[config.mk]
export PLATFORM = asap7
export DESIGN_NAME = sgd_run_ctrl_flat
export DESIGN_NICKNAME = d
export VERILOG_FILES = /design/src/rtl/sgd_run_ctrl_if.sv /design/src/rtl/sgd_run_ctrl.sv /design/src/flat_wrapper.sv
export SDC_FILE = /design/constraint.sdc
export NUM_CORES = 1
export LEC_CHECK = 0
export CAP_MARGIN = 10
export CORE_UTILIZATION = 45
export CORNER = WC
export CTS_CLUSTER_DIAMETER = 30
export CTS_CLUSTER_SIZE = 16
export DETAILED_ROUTE_END_ITERATION = 10
export DONT_BUFFER_PORTS = 1
export PLACE_DENSITY_LB_ADDON = 0.1
export SYNTH_ARGS = -nofsm -noshare
export SYNTH_HDL_FRONTEND = slang
export SYNTH_SLANG_ARGS = --single-unit
[constraint.sdc]
# times in ps, capacitances in fF
create_clock -name CLK -period 1600 [get_ports CLK]
set_clock_uncertainty 15 [all_clocks]
set_input_delay 80 -clock CLK [delete_from_list [all_inputs] [get_ports CLK]]
set_output_delay 80 -clock CLK [all_outputs]
set_load 5 [all_outputs]
[src/rtl/sgd_run_ctrl_if.sv]
// rtl/sgd_run_ctrl_if.sv - host, loader, engine and RAM signals of the run sequencer
interface sgd_run_ctrl_if #(
  parameter int ADDR_WIDTH = 12,
  parameter int FEAT_W     = 4,
  parameter int EPOCH_W    = 8,
  parameter int LR_W       = 4
);
  logic                  start;
  logic                  abort;
  logic                  skip_load;
  logic [FEAT_W-1:0]     cfg_feat;
  logic [EPOCH_W-1:0]    cfg_epoch;
  logic [LR_W-1:0]       cfg_lr;
  logic [ADDR_WIDTH-1:0] cfg_num_dp;
  logic                  ser_done;
  logic                  ser_wr_req;
  logic [ADDR_WIDTH-1:0] ser_addr;
  logic                  sgd_done;
  logic [ADDR_WIDTH-1:0] sgd_addr;
  logic                  ser_en;
  logic                  sgd_en;
  logic                  ram_we;
  logic                  ram_oe;
  logic [ADDR_WIDTH-1:0] ram_addr;
  logic [FEAT_W-1:0]     lat_feat;
  logic [EPOCH_W-1:0]    lat_epoch;
  logic [LR_W-1:0]       lat_lr;
  logic [ADDR_WIDTH-1:0] lat_num_dp;
  logic                  busy;
  logic                  done;
  logic                  err;
  logic [1:0]            err_code;
  logic [2:0]            state;

  modport master (
    output start, abort, skip_load, cfg_feat, cfg_epoch, cfg_lr, cfg_num_dp,
    output ser_done, ser_wr_req, ser_addr, sgd_done, sgd_addr,
    input  ser_en, sgd_en, ram_we, ram_oe, ram_addr,
    input  lat_feat, lat_epoch, lat_lr, lat_num_dp,
    input  busy, done, err, err_code, state
  );

  modport slave (
    input  start, abort, skip_load, cfg_feat, cfg_epoch, cfg_lr, cfg_num_dp,
    input  ser_done, ser_wr_req, ser_addr, sgd_done, sgd_addr,
    output ser_en, sgd_en, ram_we, ram_oe, ram_addr,
    output lat_feat, lat_epoch, lat_lr, lat_num_dp,
    output busy, done, err, err_code, state
  );
endinterface

[src/rtl/sgd_run_ctrl.sv]
// rtl/sgd_run_ctrl.sv - run sequencer: LOAD -> TRAIN -> WB -> DONE with abort, watchdog and errors
module sgd_run_ctrl #(
  parameter int ADDR_WIDTH   = 12,
  parameter int MAX_FEATURES = 15,
  parameter int FEAT_W       = 4,
  parameter int EPOCH_W      = 8,
  parameter int LR_W         = 4,
  parameter int TIMEOUT_W    = 24
) (
  input logic           CLK,
  input logic           RST,
  sgd_run_ctrl_if.slave bus
);

  typedef enum logic [2:0] {
    S_IDLE  = 3'd0,
    S_LOAD  = 3'd1,
    S_TRAIN = 3'd2,
    S_WB    = 3'd3,
    S_DONE  = 3'd4,
    S_ERR   = 3'd5
  } state_t;

  localparam logic [FEAT_W:0]      MAX_F   = MAX_FEATURES[FEAT_W:0];
  localparam logic [TIMEOUT_W-1:0] WD_ONE  = TIMEOUT_W'(1);
  // Firing one count early means the edge that would make the counter all-ones leaves the state.
  localparam logic [TIMEOUT_W-1:0] WD_LAST = ~WD_ONE;

  state_t                r_state;
  state_t                w_next;
  logic                  r_loaded;
  logic [TIMEOUT_W-1:0]  r_wdog;
  logic [1:0]            r_err_code;
  logic [FEAT_W-1:0]     r_lat_feat;
  logic [EPOCH_W-1:0]    r_lat_epoch;
  logic [LR_W-1:0]       r_lat_lr;
  logic [ADDR_WIDTH-1:0] r_lat_num_dp;

  logic                  w_can_start;
  logic                  w_accept;
  logic                  w_cfg_bad;
  logic                  w_no_data;
  logic                  w_timeout;
  logic                  w_active;
  logic                  w_tmo_err;
  logic                  w_ram_we;
  logic                  w_ram_oe;
  logic [ADDR_WIDTH-1:0] w_ram_addr;
  logic                  w_ser_en;
  logic                  w_sgd_en;
  logic                  w_busy;
  logic                  w_done;
  logic                  w_err;

  assign w_can_start = (r_state == S_IDLE) || (r_state == S_DONE) || (r_state == S_ERR);
  assign w_accept    = w_can_start && bus.start;
  assign w_cfg_bad   = (bus.cfg_num_dp == '0) || (bus.cfg_feat == '0) ||
                       ({1'b0, bus.cfg_feat} > MAX_F);
  assign w_no_data   = bus.skip_load && !r_loaded;
  assign w_active    = (r_state == S_LOAD) || (r_state == S_TRAIN);
  assign w_timeout   = w_active && (r_wdog == WD_LAST);
  assign w_tmo_err   = w_active && (w_next == S_ERR);

  always_ff @(posedge CLK) begin
    if (RST) r_state <= S_IDLE;
    else     r_state <= w_next;
  end

  // Priority inside each busy state: abort, then the done level, then the watchdog.
  always_comb begin
    w_next = r_state;
    case (r_state)
      S_IDLE, S_DONE, S_ERR: begin
        if (bus.start) begin
          if (w_cfg_bad || w_no_data) w_next = S_ERR;
          else if (bus.skip_load)     w_next = S_TRAIN;
          else                        w_next = S_LOAD;
        end
      end
      S_LOAD: begin
        if (bus.abort)         w_next = S_IDLE;
        else if (bus.ser_done) w_next = S_TRAIN;
        else if (w_timeout)    w_next = S_ERR;
      end
      S_TRAIN: begin
        if (bus.abort)         w_next = S_IDLE;
        else if (bus.sgd_done) w_next = S_WB;
        else if (w_timeout)    w_next = S_ERR;
      end
      S_WB: begin
        if (bus.abort) w_next = S_IDLE;
        else           w_next = S_DONE;
      end
      default: w_next = S_IDLE;
    endcase
  end

  always_comb begin
    w_ram_we   = 1'b0;
    w_ram_oe   = 1'b0;
    w_ram_addr = '0;
    w_ser_en   = 1'b0;
    w_sgd_en   = 1'b0;
    w_busy     = 1'b0;
    w_done     = 1'b0;
    w_err      = 1'b0;
    case (r_state)
      S_LOAD: begin
        w_ser_en   = 1'b1;
        w_busy     = 1'b1;
        w_ram_addr = bus.ser_addr;
        w_ram_we   = bus.ser_wr_req && !bus.ser_done && !RST;
      end
      S_TRAIN: begin
        w_sgd_en   = 1'b1;
        w_busy     = 1'b1;
        w_ram_addr = bus.sgd_addr;
        w_ram_oe   = 1'b1;
      end
      S_WB: begin
        w_sgd_en   = 1'b1;
        w_busy     = 1'b1;
        w_ram_addr = bus.sgd_addr;
        w_ram_we   = !RST;
      end
      S_DONE: begin
        w_sgd_en = 1'b1;
        w_done   = 1'b1;
      end
      S_ERR:   w_err = 1'b1;
      default: ;
    endcase
  end

  always_ff @(posedge CLK) begin
    if (RST) begin
      r_loaded     <= 1'b0;
      r_wdog       <= '0;
      r_err_code   <= 2'd0;
      r_lat_feat   <= '0;
      r_lat_epoch  <= '0;
      r_lat_lr     <= '0;
      r_lat_num_dp <= '0;
    end else begin
      if (w_next != r_state) r_wdog <= '0;
      else if (w_active)     r_wdog <= r_wdog + WD_ONE;

      if (w_accept) begin
        r_lat_feat   <= bus.cfg_feat;
        r_lat_epoch  <= bus.cfg_epoch;
        r_lat_lr     <= bus.cfg_lr;
        r_lat_num_dp <= bus.cfg_num_dp;
        if (w_cfg_bad)      r_err_code <= 2'd1;
        else if (w_no_data) r_err_code <= 2'd2;
        else                r_err_code <= 2'd0;
        if (!w_cfg_bad && !bus.skip_load) r_loaded <= 1'b0;
      end

      if (r_state == S_LOAD && bus.abort)                       r_loaded <= 1'b0;
      else if (r_state == S_LOAD && w_next == S_TRAIN)          r_loaded <= 1'b1;
      if (w_tmo_err) begin
        r_loaded   <= 1'b0;
        r_err_code <= 2'd3;
      end
    end
  end

  assign bus.ram_we     = w_ram_we;
  assign bus.ram_oe     = w_ram_oe;
  assign bus.ram_addr   = w_ram_addr;
  assign bus.ser_en     = w_ser_en;
  assign bus.sgd_en     = w_sgd_en;
  assign bus.busy       = w_busy;
  assign bus.done       = w_done;
  assign bus.err        = w_err;
  assign bus.err_code   = r_err_code;
  assign bus.state      = r_state;
  assign bus.lat_feat   = r_lat_feat;
  assign bus.lat_epoch  = r_lat_epoch;
  assign bus.lat_lr     = r_lat_lr;
  assign bus.lat_num_dp = r_lat_num_dp;

endmodule

[src/flat_wrapper.sv]
// flat-port wrapper written by rule: the top's interface ports become plain ports
module sgd_run_ctrl_flat 
#(
  parameter int ADDR_WIDTH   = 12,
  parameter int MAX_FEATURES = 15,
  parameter int FEAT_W       = 4,
  parameter int EPOCH_W      = 8,
  parameter int LR_W         = 4,
  parameter int TIMEOUT_W    = 24
)
  (CLK, RST, bus_start, bus_abort, bus_skip_load, bus_cfg_feat, bus_cfg_epoch, bus_cfg_lr, bus_cfg_num_dp, bus_ser_done, bus_ser_wr_req, bus_ser_addr, bus_sgd_done, bus_sgd_addr, bus_ser_en, bus_sgd_en, bus_ram_we, bus_ram_oe, bus_ram_addr, bus_lat_feat, bus_lat_epoch, bus_lat_lr, bus_lat_num_dp, bus_busy, bus_done, bus_err, bus_err_code, bus_state);
  sgd_run_ctrl_if #(.ADDR_WIDTH(ADDR_WIDTH), .FEAT_W(FEAT_W), .EPOCH_W(EPOCH_W), .LR_W(LR_W)) bus_i ();
  input logic CLK;
  input logic RST;
  input wire logic [$bits(bus_i.start)-1:0] bus_start;
  input wire logic [$bits(bus_i.abort)-1:0] bus_abort;
  input wire logic [$bits(bus_i.skip_load)-1:0] bus_skip_load;
  input wire logic [$bits(bus_i.cfg_feat)-1:0] bus_cfg_feat;
  input wire logic [$bits(bus_i.cfg_epoch)-1:0] bus_cfg_epoch;
  input wire logic [$bits(bus_i.cfg_lr)-1:0] bus_cfg_lr;
  input wire logic [$bits(bus_i.cfg_num_dp)-1:0] bus_cfg_num_dp;
  input wire logic [$bits(bus_i.ser_done)-1:0] bus_ser_done;
  input wire logic [$bits(bus_i.ser_wr_req)-1:0] bus_ser_wr_req;
  input wire logic [$bits(bus_i.ser_addr)-1:0] bus_ser_addr;
  input wire logic [$bits(bus_i.sgd_done)-1:0] bus_sgd_done;
  input wire logic [$bits(bus_i.sgd_addr)-1:0] bus_sgd_addr;
  output wire logic [$bits(bus_i.ser_en)-1:0] bus_ser_en;
  output wire logic [$bits(bus_i.sgd_en)-1:0] bus_sgd_en;
  output wire logic [$bits(bus_i.ram_we)-1:0] bus_ram_we;
  output wire logic [$bits(bus_i.ram_oe)-1:0] bus_ram_oe;
  output wire logic [$bits(bus_i.ram_addr)-1:0] bus_ram_addr;
  output wire logic [$bits(bus_i.lat_feat)-1:0] bus_lat_feat;
  output wire logic [$bits(bus_i.lat_epoch)-1:0] bus_lat_epoch;
  output wire logic [$bits(bus_i.lat_lr)-1:0] bus_lat_lr;
  output wire logic [$bits(bus_i.lat_num_dp)-1:0] bus_lat_num_dp;
  output wire logic [$bits(bus_i.busy)-1:0] bus_busy;
  output wire logic [$bits(bus_i.done)-1:0] bus_done;
  output wire logic [$bits(bus_i.err)-1:0] bus_err;
  output wire logic [$bits(bus_i.err_code)-1:0] bus_err_code;
  output wire logic [$bits(bus_i.state)-1:0] bus_state;
  assign bus_i.start = bus_start;
  assign bus_i.abort = bus_abort;
  assign bus_i.skip_load = bus_skip_load;
  assign bus_i.cfg_feat = bus_cfg_feat;
  assign bus_i.cfg_epoch = bus_cfg_epoch;
  assign bus_i.cfg_lr = bus_cfg_lr;
  assign bus_i.cfg_num_dp = bus_cfg_num_dp;
  assign bus_i.ser_done = bus_ser_done;
  assign bus_i.ser_wr_req = bus_ser_wr_req;
  assign bus_i.ser_addr = bus_ser_addr;
  assign bus_i.sgd_done = bus_sgd_done;
  assign bus_i.sgd_addr = bus_sgd_addr;
  assign bus_ser_en = bus_i.ser_en;
  assign bus_sgd_en = bus_i.sgd_en;
  assign bus_ram_we = bus_i.ram_we;
  assign bus_ram_oe = bus_i.ram_oe;
  assign bus_ram_addr = bus_i.ram_addr;
  assign bus_lat_feat = bus_i.lat_feat;
  assign bus_lat_epoch = bus_i.lat_epoch;
  assign bus_lat_lr = bus_i.lat_lr;
  assign bus_lat_num_dp = bus_i.lat_num_dp;
  assign bus_busy = bus_i.busy;
  assign bus_done = bus_i.done;
  assign bus_err = bus_i.err;
  assign bus_err_code = bus_i.err_code;
  assign bus_state = bus_i.state;
  sgd_run_ctrl #(.ADDR_WIDTH(ADDR_WIDTH), .MAX_FEATURES(MAX_FEATURES), .FEAT_W(FEAT_W), .EPOCH_W(EPOCH_W), .LR_W(LR_W), .TIMEOUT_W(TIMEOUT_W)) u_core (.CLK(CLK), .RST(RST), .bus(bus_i));
endmodule
# [Word-level counts from Yosys, hierarchy flattened]
# Index checks and enable logic that the tools add are counted.
[classes] addsub=1 n_eq_ne=9 n_mux=25 n_reduce_logical=32
[ops] op="adder 24 x 1 -> 24 bit (second input constant)" n=1
[ops] op="== test 24 bit (second input constant)" n=1
[ops] op="2-to-1 mux 3 bit" n=8
[ops] op="one-hot mux 12 bit (2 select lines)" n=1
[ops] op="zero test 12 bit" n=1
[ops] op="one-hot mux 3 bit (4 select lines)" n=1
[ops] op="OR reduction 3 bit" n=4
[ops] op="2-to-1 mux 2 bit" n=5
[ops] op="== test 3 x 2 -> 1 bit (second input constant)" n=3
[ops] op="== test 3 bit (second input constant)" n=3
[ops] op="logical AND 1 bit" n=9
[ops] op="2-to-1 mux 1 bit" n=9
[ops] op="nonzero test 2 bit" n=3
[ops] op="zero test 1 bit" n=5
[ops] op="logical OR 1 bit" n=5
[ops] op="zero test 4 bit" n=1
[ops] op="OR reduction 2 bit" n=2
[ops] op="== test 3 x 1 -> 1 bit (second input constant)" n=1
[ops] op="zero test 3 bit" n=1
[ops] op="!= test 3 bit" n=1
[ops] op="one-hot mux 1 bit (2 select lines)" n=1
[ops] op="AND reduction 2 bit" n=1
[word_totals] ff_bits=58 in_bits=60 out_inout_bits=52

# [Logic depth before layout (Yosys ltp)]
# Gate-level depths: netlist of the first run.
[logic_depth] ltp_word=11 depth_mapped=9 depth_no_buf=6

# [Worst setup path before layout of the first run]
# OpenSTA, ideal clock, no wires.
[synth_timing] path_kind="register to register" start="register u_core.r_wdog[13]" end="register u_core.r_wdog[17]" setup_ps=30.0 t_arrival_ps=507.3 t_required_ps=1555.0 setup_slack_ps=1047.7 path_stages_with_launch=8 path_buffers=1 path_cell_list="DFFHQNx1 OR5x1 OR5x1 AO221x1 OA21x2 XNOR2x2 BUFx2 AND5x1"
[synth_between] elab_chain_cells=8
[synth_lines] element="from (decl)" line="sgd_run_ctrl.sv:32" rtl="logic [TIMEOUT_W-1:0] r_wdog;"
[synth_lines] element="from (signal assigned)" line="sgd_run_ctrl.sv:146" rtl="else if (w_active) r_wdog <= r_wdog + WD_ONE;"
[synth_lines] element="== test 24 bit" line="sgd_run_ctrl.sv:61" rtl="assign w_timeout = w_active && (r_wdog == WD_LAST);"
[synth_lines] element="logical AND 1 bit" line="sgd_run_ctrl.sv:61"
[synth_lines] element="2-to-1 mux 3 bit" line="sgd_run_ctrl.sv:83, sgd_run_ctrl.sv:88"
[synth_lines] element="2-to-1 mux 3 bit, on equally long branches" line="sgd_run_ctrl.sv:87, sgd_run_ctrl.sv:82"
[synth_lines] element="2-to-1 mux 3 bit, on equally long branches" line="sgd_run_ctrl.sv:86, sgd_run_ctrl.sv:81"
[synth_lines] element="one-hot mux 3 bit (4 select lines)" line="sgd_run_ctrl.sv:72" rtl="case (r_state)"
[synth_lines] element="!= test 3 bit" line="sgd_run_ctrl.sv:145" rtl="if (w_next != r_state) r_wdog <= '0;"
[synth_lines] element="OR reduction 2 bit (no source line)"
# Parallel ways exist; a longest one is shown, timed or not.
# A chain may end at the register's enable or synchronous reset.

# [Worst setup path after layout of the first run]
[layout_timing] start="register u_core.r_state[2] (netlist: u_core.bus.state[2])" end="output port bus_ram_addr[10]"
[layout_between] elab_chain_cells=3
[layout_lines] element="from (decl)" line="sgd_run_ctrl.sv:29" rtl="state_t r_state;"
[layout_lines] element="from (signal assigned)" line="sgd_run_ctrl.sv:66" rtl="else r_state <= w_next;"
[layout_lines] element="== test 3 x 2 -> 1 bit" line="sgd_run_ctrl.sv:107" rtl="case (r_state)"
[layout_lines] element="OR reduction 2 bit (no source line)"
[layout_lines] element="one-hot mux 12 bit (2 select lines) *" line="sgd_run_ctrl.sv:107"
[layout_lines] element="to (decl)" line="flat_wrapper.sv:31" rtl="output wire logic [$bits(bus_i.ram_addr)-1:0] bus_ram_addr;"
# Every way passes the cells marked *; elsewhere a longest branch is shown, timed or not.

==> results.py, run 1 <==
metrics = {
    "status": {
        "status": "finished, final reports clean",
    },
    "sta": {
        "fmax_ghz": 1.22,
        "period_share": 0.512,
        "rsz0062_at_grt": "no",
        "tightest_slew_ps": 257,
        "hold_viol_final": 0,
        "tns_ps": 0,
        "finalSetupViolations": 0,
        "fin_crit_ps": 819,
        "relSlewSlack": 0.196,
        "drv_slew": 0,
    },
    "route": {
        "dr.pass1.iters": 4,
        "dr.first_iter.drc_count": 114,
        "routed-wl-m4_um": 112,
        "drcViolationCount": 0,
        "dr_wl_m3_um": 417,
        "wl_per_cell_um": 2.31,
        "ant_nets": 0,
        "wl_m2_um": 388,
        "vias_per_cell": 7.75,
        "totalWireLength_um": 996,
        "num_vias": 3340,
    },
    "cells_and_area": {
        "antenna_cells": 0,
        "final_common_cell": "DFFHQNx1",
        "areaGrowthSynthToFinish_pct": 1.47,
        "nets": 412,
        "drive_gt1_frac": 0.342,
        "stdcell_area_um2": 48.3,
        "layout.cells.most_common_list": "DFFHQNx1 (58), INVx1 (45), BUFx2 (35)",
    },
    "synthesis": {
        "yosysUniqueCellTypes": 31,
        "syn_inst": 385,
        "ys_ff_latch": 58,
        "synth_area_leaders": "DFFHQNx1 (36%), BUFx2 (10%), OA211x2 (7.1%)",
        "syn_avg_cell_area_um2": 0.124,
        "seq_area_frac_synth": 0.355,
        "yosys.area.top_type": "DFFHQNx1",
        "yosysWarnings": 1,
        "synth_ff_type": "DFFHQNx1",
        "syn_area_um2": 47.6,
        "syn-num-nets": 445,
        "async_flop_share": 0,
        "yosysTopAreaCellShare": 0.355,
    },
    "clock_network": {
        "clkTransAtPathRegs_ps": 50,
        "root_buffer": "BUFx2",
        "htree_levels": 3,
        "cts_resized": 0,
        "numCtsBuffers": 9,
        "cts_tree": "done",
        "clk_path_buf_depth": 2,
        "insertion_delay_ps": 93,
        "clock-sinks": 58,
    },
    "placement": {
        "dpl.hpwl_um": 656,
        "gp_congestion": 0.511,
        "io_buffers": 0,
        "postPlaceCellArea_um2": 44.8,
    },
    "grt": {
        "grt_pass1_vias": 3076,
        "grt_usage": 0.0791,
        "gr-total-overflow": 0,
        "grt_pass1_wl_mm": 1.54,
        "grt_max_degree": 54,
    },
    "worst_hold_path": {
        "hold_path.class": "in -> reg",
        "hold_start": "bus_abort",
        "min_to": "u_core.bus.state[1]",
        "whs_path_depth": 3,
    },
    "critical_path": {
        "rr_startpoint": "u_core.bus.state[2]",
        "timing.rr.end": "u_core.r_wdog[11]",
        "cp_max_fo": 20,
        "end_kind": "output port",
        "worst_ep_arrival_time_ps": 724,
        "start_kind": "flop",
        "required_ps": 1505,
        "r2r_cells": 6,
        "rrSetupSlack_ps": 818,
        "worst-setup-path-type": "reg -> out",
    },
    "floorplan": {
        "fp.dieH_um": 12.3,
        "core.rowCount": 37,
        "start_util": 0.465,
        "dieArea_um2": 151,
        "io_pins": 112,
        "coreArea_um2": 102,
        "dieWidth_um": 12.3,
    },
    "power": {
        "leakage_nw": 533,
        "power_mw": 0.0813,
        "power_density_mw_per_mm2": 1680,
        "ir_worst_vdd_mv": 0.539,
    },
    "job": {
        "maxCapViolations": 0,
    },
}
## how the worst max path moves through the flow
stage | start | slack, ps | cells past startpoint | to
3_5_place_dp | u_core.bus.state[2] | 833 | 6 | u_core.r_wdog[11]
2_1_floorplan | u_core.r_wdog[13] | 1048 | 7 | u_core.r_wdog[17]
5_1_grt | u_core.bus.state[2] | 748 | 4 | bus_ram_addr[10]
3_3_place_gp | u_core.bus.state[2] | 845 | 6 | u_core.r_wdog[11]
6_report | u_core.bus.state[2] | 781 | 4 | bus_ram_addr[10]
4_1_cts | u_core.bus.state[2] | 787 | 4 | bus_ram_addr[10]
## synth_stat cells, types with 5 or more instances
| master | n |
|---|---|
| OR5x1 | 7 |
| DFFHQNx1 | 58 |
| OA211x2 | 29 |
| AND4x1 | 5 |
| BUFx2 | 65 |
| AO32x1 | 16 |
| OR3x1 | 19 |
| AO21x1 | 6 |
| NAND2x1 | 23 |
| XOR2x2 | 16 |
| OR2x2 | 16 |
| AND5x1 | 19 |
| OR4x1 | 14 |
| OA21x2 | 5 |
| XNOR2x2 | 5 |
| INVx1 | 46 |
| AOI21x1 | 5 |
| AND3x1 | 8 |
## state kept, by name, indices dropped and copies added, names as in the netlist
register,count
u_core.bus.err_code,2
u_core.bus.lat_epoch,8
u_core.bus.state,3
u_core.r_loaded,1
u_core.r_wdog,24
u_core.bus.lat_num_dp,12
u_core.bus.lat_feat,4
u_core.bus.lat_lr,4
## stage by stage
stage / instances / utilization / hold WS, ps / setup WS [ps]
finish: 431 / 0.471 / 7.59 / 781
CTS: 430 / 0.471 / 2.77 / 787
global route: 431 / 0.471 / 1.48 / 748
detailed placement: 392 / 0.437 / 57.6 / 833
floorplan: 385 / - / 83.0 / 1048
global placement: 392 / 0.437 / 57.4 / 845
## cell type report
class                      instances  area (µm²)
clock buffer                      14        1.69
clock inverter                     2       0.146
fill                             540        54.2
inverter                          46        2.03
multi-input combinational        212        23.6
sequential                        58        16.9
tap                               74        2.16
timing repair buffer              25        1.82
## kinds of logic (layout without fill, tap and decap cells)
logic type,count (synthesis),in the layout,synth area share
buffers and inverters,115,87,0.150
xor gates and xnor gates,21,21,0.0707
DFF,58,58,0.355
and+or+nand+nor,121,121,0.249
AOI/OAI and AO/OA,70,70,0.175
## metal layers
layer	global-route usage	part of all wire	vias up
M2	0.184	0.39	1753
M6	0	0	0
M7	0	0	-
M3	0.135	0.42	241
M4	0.0284	0.11	82
M1	-	-	1264
M5	0.0462	0.078	0
## where the power goes
group          internal [mW]  switching, mW
combinational        0.00523         0.0106
sequential            0.0358        0.00128
clock                 0.0152         0.0127
total                 0.0562         0.0246
## worst max-delay path, cell delays in order, from the launching register on
cell and delay (ps):
DFFHQNx1 175, INVx1 146, OR3x1 95, INVx1 103, AO32x1 108
## what timing repair did
action                                 CTS  global route
hold buffers                            22             1
setup buffers                            0             0
endpoints found under the hold margin   22             1
Power figures use the tool's default switching activity.
==> inputs of run 2 (changes only) <==
- clock period: 1600 -> 670 ps (I/O delays scaled with it)
==> results.py, run 2 (same netlist as run 1, synthesis figures left out) <==
metrics = {
    "floorplan": {
        "start_util": 0.465,
        "io_pins": 112,
        "dieArea_um2": 151,
        "coreArea_um2": 102,
        "dieWidth_um": 12.3,
        "core.rowCount": 37,
        "fp.dieH_um": 12.3,
    },
    "placement": {
        "gp_congestion": 0.522,
        "io_buffers": 0,
        "dp.cells": 398,
        "postPlaceCellArea_um2": 45.3,
        "dpl.hpwl_um": 645,
    },
    "grt": {
        "grt_max_degree": 54,
        "gr-total-overflow": 0,
        "grt_usage": 0.0817,
        "grt_pass1_vias": 3412,
        "grt_pass1_wl_mm": 1.60,
    },
    "clock_network": {
        "numCtsBuffers": 9,
        "clkTransAtPathRegs_ps": 49,
        "cts_resized": 0,
        "cts_tree": "done",
        "root_buffer": "BUFx2",
        "insertion_delay_ps": 92,
        "postCtsSetupRepairBufs": 0,
        "htree_levels": 3,
        "clock-sinks": 58,
        "clk_path_buf_depth": 2,
        "ctsHoldBuffers": 82,
    },
    "sta": {
        "period_share": 0.914,
        "hold_viol_final": 0,
        "drv_slew": 0,
        "fin_crit_ps": 613,
        "tns_ps": 0,
        "finalSetupViolations": 0,
        "rsz0062_at_grt": "no",
        "relSlewSlack": 0.176,
        "fmax_ghz": 1.63,
        "tightest_slew_ps": 264,
    },
    "cells_and_area": {
        "num-fill-cells": 502,
        "nets": 483,
        "utilization": 0.520,
        "stdcell_count": 502,
        "drive_gt1_frac": 0.451,
        "layout.cells.most_common_list": "BUFx2 (105), DFFHQNx1 (58), INVx1 (45)",
        "multiInputGateArea_um2": 23.6,
        "stdcell_area_um2": 53.3,
        "final_common_cell": "BUFx2",
        "areaGrowthSynthToFinish_pct": 11.9,
        "antenna_cells": 0,
        "seqCellArea_um2": 16.9,
        "largest-register": "u_core.r_wdog",
        "largest_reg_flops": 24,
    },
    "critical_path": {
        "worst_ep_arrival_time_ps": 667,
        "end_kind": "flop",
        "start_kind": "flop",
        "worst-setup-path-type": "reg -> reg",
        "required_ps": 724,
        "cp_max_fo": 24,
    },
    "worst_hold_path": {
        "hold_path.class": "in -> reg",
    },
    "route": {
        "dr.pass1.iters": 2,
        "dr.first_iter.drc_count": 96,
        "drcViolationCount": 0,
        "ant_nets": 0,
        "totalWireLength_mm": 1.04,
        "vias_per_cell": 7.24,
        "wl_per_cell_um": 2.06,
        "num_vias": 3633,
    },
    "power": {
        "power_density_mw_per_mm2": 3630,
        "power_mw": 0.194,
        "ir_worst_vdd_mv": 1.75,
        "leakage_nw": 612,
    },
    "status": {
        "status": "finished, final reports clean",
    },
    "job": {
        "maxCapViolations": 0,
    },
}
==> run 2: cell types whose count changed in the layout (fill, tap and decap cells not counted) <==
cell / delta
BUFx10: +1
INVx3: -1
BUFx24: -1
BUFx2: +70
INVx5: +1
BUFx3: +1
==> run 2: report_power, final <==
part           internal [mW]  switching (mW)  total [mW]
logic                 0.0174          0.0278      0.0456
registers             0.0855         0.00240      0.0880
clock network         0.0297          0.0302      0.0599
total                  0.133          0.0604       0.194
==> run 2: critical path, stage by stage (launching register included) <==
cell,delay [ps]
DFFHQNx1,140
INVx1,35
OR3x1,60
INVx1,62
AO32x1,154
AND4x1,79
AND3x2,42
==> run 2: layer usage <==
metal	wire length, µm	global-route usage
M6	0	0
M3	452	0.143
M5	74	0.0418
M7	0	0
M2	378	0.184
M4	130	0.0359
==> run 2: final timing paths <==
| kind | end | startpoint | cells after the start | slack (ps) |
|---|---|---|---|---|
| hold reg to reg | u_core.r_wdog[23] | u_core.r_wdog[23] | 3 | 111 |
| setup / recovery | u_core.r_wdog[11] | u_core.bus.state[0] | 6 | 57 |
| setup reg to reg | u_core.r_wdog[11] | u_core.bus.state[0] | 6 | 57 |
| hold / removal | u_core.bus.state[0] | bus_cfg_num_dp[3] | 5 | 8 |
==> run 2: cell type report <==
cell class                      count  area share
Clock inverter                      2     0.00328
Sequential cell                    58       0.317
Clock buffer                       14      0.0274
Tap cell                           74      0.0405
Multi-Input combinational cell    212       0.442
Timing Repair Buffer               96       0.132
Inverter                           46      0.0380
==> run 2: per-stage QoR <==
stage	setup WS (ps)	hold WS (ps)
detailed placement	71.6	11.2
global route	31.0	0.816
finish	57.4	7.67
global placement	74.1	11.0
floorplan	118	42.2
CTS	59.6	0.356
==> inputs of run 3 (changes only) <==
--- a/config.mk
+++ b/config.mk
@@ -6,4 +6,5 @@
 export NUM_CORES = 1
 export LEC_CHECK = 0
+export ABC_AREA = 1
 export CAP_MARGIN = 10
 export CORE_UTILIZATION = 45
--- a/constraint.sdc
+++ b/constraint.sdc
@@ -4,3 +4,3 @@
 set_input_delay 33.5 -clock CLK [delete_from_list [all_inputs] [get_ports CLK]]
 set_output_delay 33.5 -clock CLK [all_outputs]
-set_load 5 [all_outputs]
+set_load 0.5 [all_outputs]
==> results.py, run 3 <==
metrics = {
    "critical_path": {
        "worst_ep_arrival_time_ps": 673,
        "worst-setup-path-type": "reg -> reg",
        "worstPathCellList": "INVx8, NAND3x1, NAND2x2, NAND2x2, NOR2x1, OAI21x1, OAI21x1, OAI21x1, AOI21x1, NAND2x2, BUFx6f, NOR2x2",
        "cpPeakStageDelay_ps": 151,
        "cp_max_fo": 24,
        "critPathTopFamily": "simple AND/OR/NAND/NOR gates",
        "cp_num_buf_inv": 2,
        "start_kind": "flop",
        "crit_slowest_cell": "DFFHQNx1",
        "end_kind": "flop",
        "required_ps": 738,
    },
    "cells_and_area": {
        "num-fill-cells": 603,
        "nets": 568,
        "largest_reg_flops": 24,
        "multiInputGateArea_um2": 29.4,
        "seqCellArea_um2": 16.9,
        "drive_gt1_frac": 0.491,
        "utilization": 0.549,
        "layout.cells.most_common_list": "BUFx2 (106), OA21x2 (64), DFFHQNx1 (58)",
        "largest-register": "u_core.r_wdog",
        "final_common_cell": "BUFx2",
        "antenna_cells": 0,
        "areaGrowthSynthToFinish_pct": 18.6,
    },
    "route": {
        "dr.pass1.iters": 4,
        "dr_wl_m3_um": 471,
        "dr.first_iter.drc_count": 74,
        "totalWireLength_mm": 1.03,
        "wl_m2_um": 391,
        "num_vias": 3745,
        "routed-wl-m4_um": 86,
        "wl_per_cell_um": 1.75,
        "drcViolationCount": 0,
        "ant_nets": 0,
        "vias_per_cell": 6.34,
    },
    "sta": {
        "tightest_slew_ps": 176,
        "fmax_ghz": 1.65,
        "hold_viol_final": 0,
        "finalSetupViolations": 0,
        "tns_ps": 0,
        "fin_crit_ps": 606,
        "relSlewSlack": 0.450,
        "timing.final.ws_setup_ps": 64.3,
        "rsz0062_at_grt": "no",
        "period_share": 0.904,
        "drv_slew": 0,
    },
    "worst_hold_path": {
        "hold_path.class": "in -> reg",
    },
    "synthesis": {
        "syn-num-nets": 480,
        "yosys.area.top_type": "DFFHQNx1",
        "yosysUniqueCellTypes": 28,
        "yosysTopAreaCellShare": 0.323,
        "yosysMostFrequentCell": "OA21x2",
        "ys_top_cells_by_count": "OA21x2 (64), DFFHQNx1 (58), INVx1 (56)",
        "ys_ff_latch": 58,
        "syn_inst": 420,
        "synth_comb_area_leader": "simple AND/OR/NAND/NOR gates",
        "syn_area_um2": 52.4,
        "synth_fa_ha_area_frac": 0,
        "synth_ff_type": "DFFHQNx1",
        "seq_area_frac_synth": 0.323,
        "synth-xor-area-share": 0.0582,
        "syn_avg_cell_area_um2": 0.125,
        "synth_area_leaders": "DFFHQNx1 (32%), OA21x2 (12%), NOR2x1 (7.7%)",
        "async_flop_share": 0,
        "yosysWarnings": 1,
        "synth-simple-area-share": 0.283,
        "synth_compound_area_frac": 0.220,
    },
    "floorplan": {
        "start_util": 0.463,
        "dieArea_um2": 164,
        "fp.dieH_um": 12.8,
        "io_pins": 112,
        "dieWidth_um": 12.8,
        "coreArea_um2": 113,
        "core.rowCount": 39,
    },
    "clock_network": {
        "root_buffer": "BUFx4",
        "clkTransAtPathRegs_ps": 32,
        "clock-sinks": 58,
        "htree_levels": 3,
        "numCtsBuffers": 9,
        "cts_resized": 0,
        "cts_tree": "done",
        "clk_path_buf_depth": 2,
        "insertion_delay_ps": 91,
    },
    "placement": {
        "gp_congestion": 0.540,
        "preCtsSetupSlack_ps": 71.3,
        "dpl.hpwl_um": 723,
        "io_buffers": 0,
    },
    "power": {
        "ir_worst_vdd_mv": 2.04,
        "power_density_mw_per_mm2": 3680,
        "leakage_nw": 769,
    },
    "grt": {
        "gr-total-overflow": 0,
        "grt_pass1_wl_mm": 1.69,
        "grt_max_degree": 31,
        "grt_usage": 0.0799,
        "grt_pass1_vias": 3712,
    },
    "job": {
        "maxCapViolations": 0,
    },
    "status": {
        "status": "finished, final reports clean",
    },
}
==> run 3: changes by cell type in the layout (fill, tap and decap cells not counted), sizes merged, moves of 14 or more <==
cell,before,now
NOR2,3,68
OA21,5,64
OA211,29,0
AND5,19,1
OR2,16,1
OR3,19,4
INV,48,62
==> run 3: final timing paths <==
check	start	endpoint	slack [ps]	cells past startpoint
worst min-delay path	RST	u_core.bus.state[2]	7	4
worst min register to register	u_core.r_wdog[7]	u_core.r_wdog[7]	95	2
worst max-delay path	u_core.bus.state[1]	u_core.r_wdog[11]	64	12
worst max register to register	u_core.bus.state[1]	u_core.r_wdog[11]	64	12
==> run 3: metal layers <==
| metal | vias to the layer above | track usage | share of wire |
|---|---|---|---|
| M7 | - | 0 | 0 |
| M6 | 0 | 0 | 0 |
| M5 | 0 | 0.0419 | 0.079 |
| M4 | 89 | 0.0291 | 0.083 |
| M3 | 194 | 0.150 | 0.46 |
| M2 | 1946 | 0.173 | 0.38 |
| M1 | 1516 | - | - |
==> run 3: layout make-up <==
class                           instances  area share
Clock buffer                           14      0.0411
Clock inverter                          2     0.00281
Inverter                               60      0.0464
Multi-Input combinational cell        271       0.473
Sequential cell                        58       0.272
Tap cell                               78      0.0366
Timing Repair Buffer                  108       0.128
==> run 3: logic make-up after synthesis <==
group,after synthesis
DFF,58
buffers and inverters,91
and+or+nand+nor,142
xor gates and xnor gates,19
AOI/OAI and AO/OA,110
==> run 3: what timing repair did <==
action,CTS,global route
hold buffers,98,0
setup endpoints to repair,0,0
setup buffers,0,0
hold endpoints to repair,34,0
==> run 3: worst reg2reg max path: stages, from the launching register on <==
cell and delay (ps):
DFFHQNx1 151, INVx8 45, NAND3x1 40, NAND2x2 42, NAND2x2 35, NOR2x1 24, OAI21x1 29, OAI21x1 32
OAI21x1 26, AOI21x1 23, NAND2x2 24, BUFx6f 70, NOR2x2 42
==> run 3: per-stage QoR <==
stage	hold WS, ps	area, µm²	total power [mW]	instances
2_1_floorplan	35.6	52.4	0.128	420
3_3_place_gp	11.0	52.3	0.127	477
3_5_place_dp	11.4	52.3	0.127	477
4_1_cts	3.28	62.2	0.231	591
5_1_grt	3.19	62.2	0.236	591
6_report	7.12	62.2	0.229	591
==> run 3: where the power goes <==
group          total [mW]  leakage (nW)  internal [mW]  switching [mW]
sequential         0.0891           155         0.0866         0.00238
clock              0.0946          53.5         0.0621          0.0324
combinational      0.0449           560         0.0220          0.0223
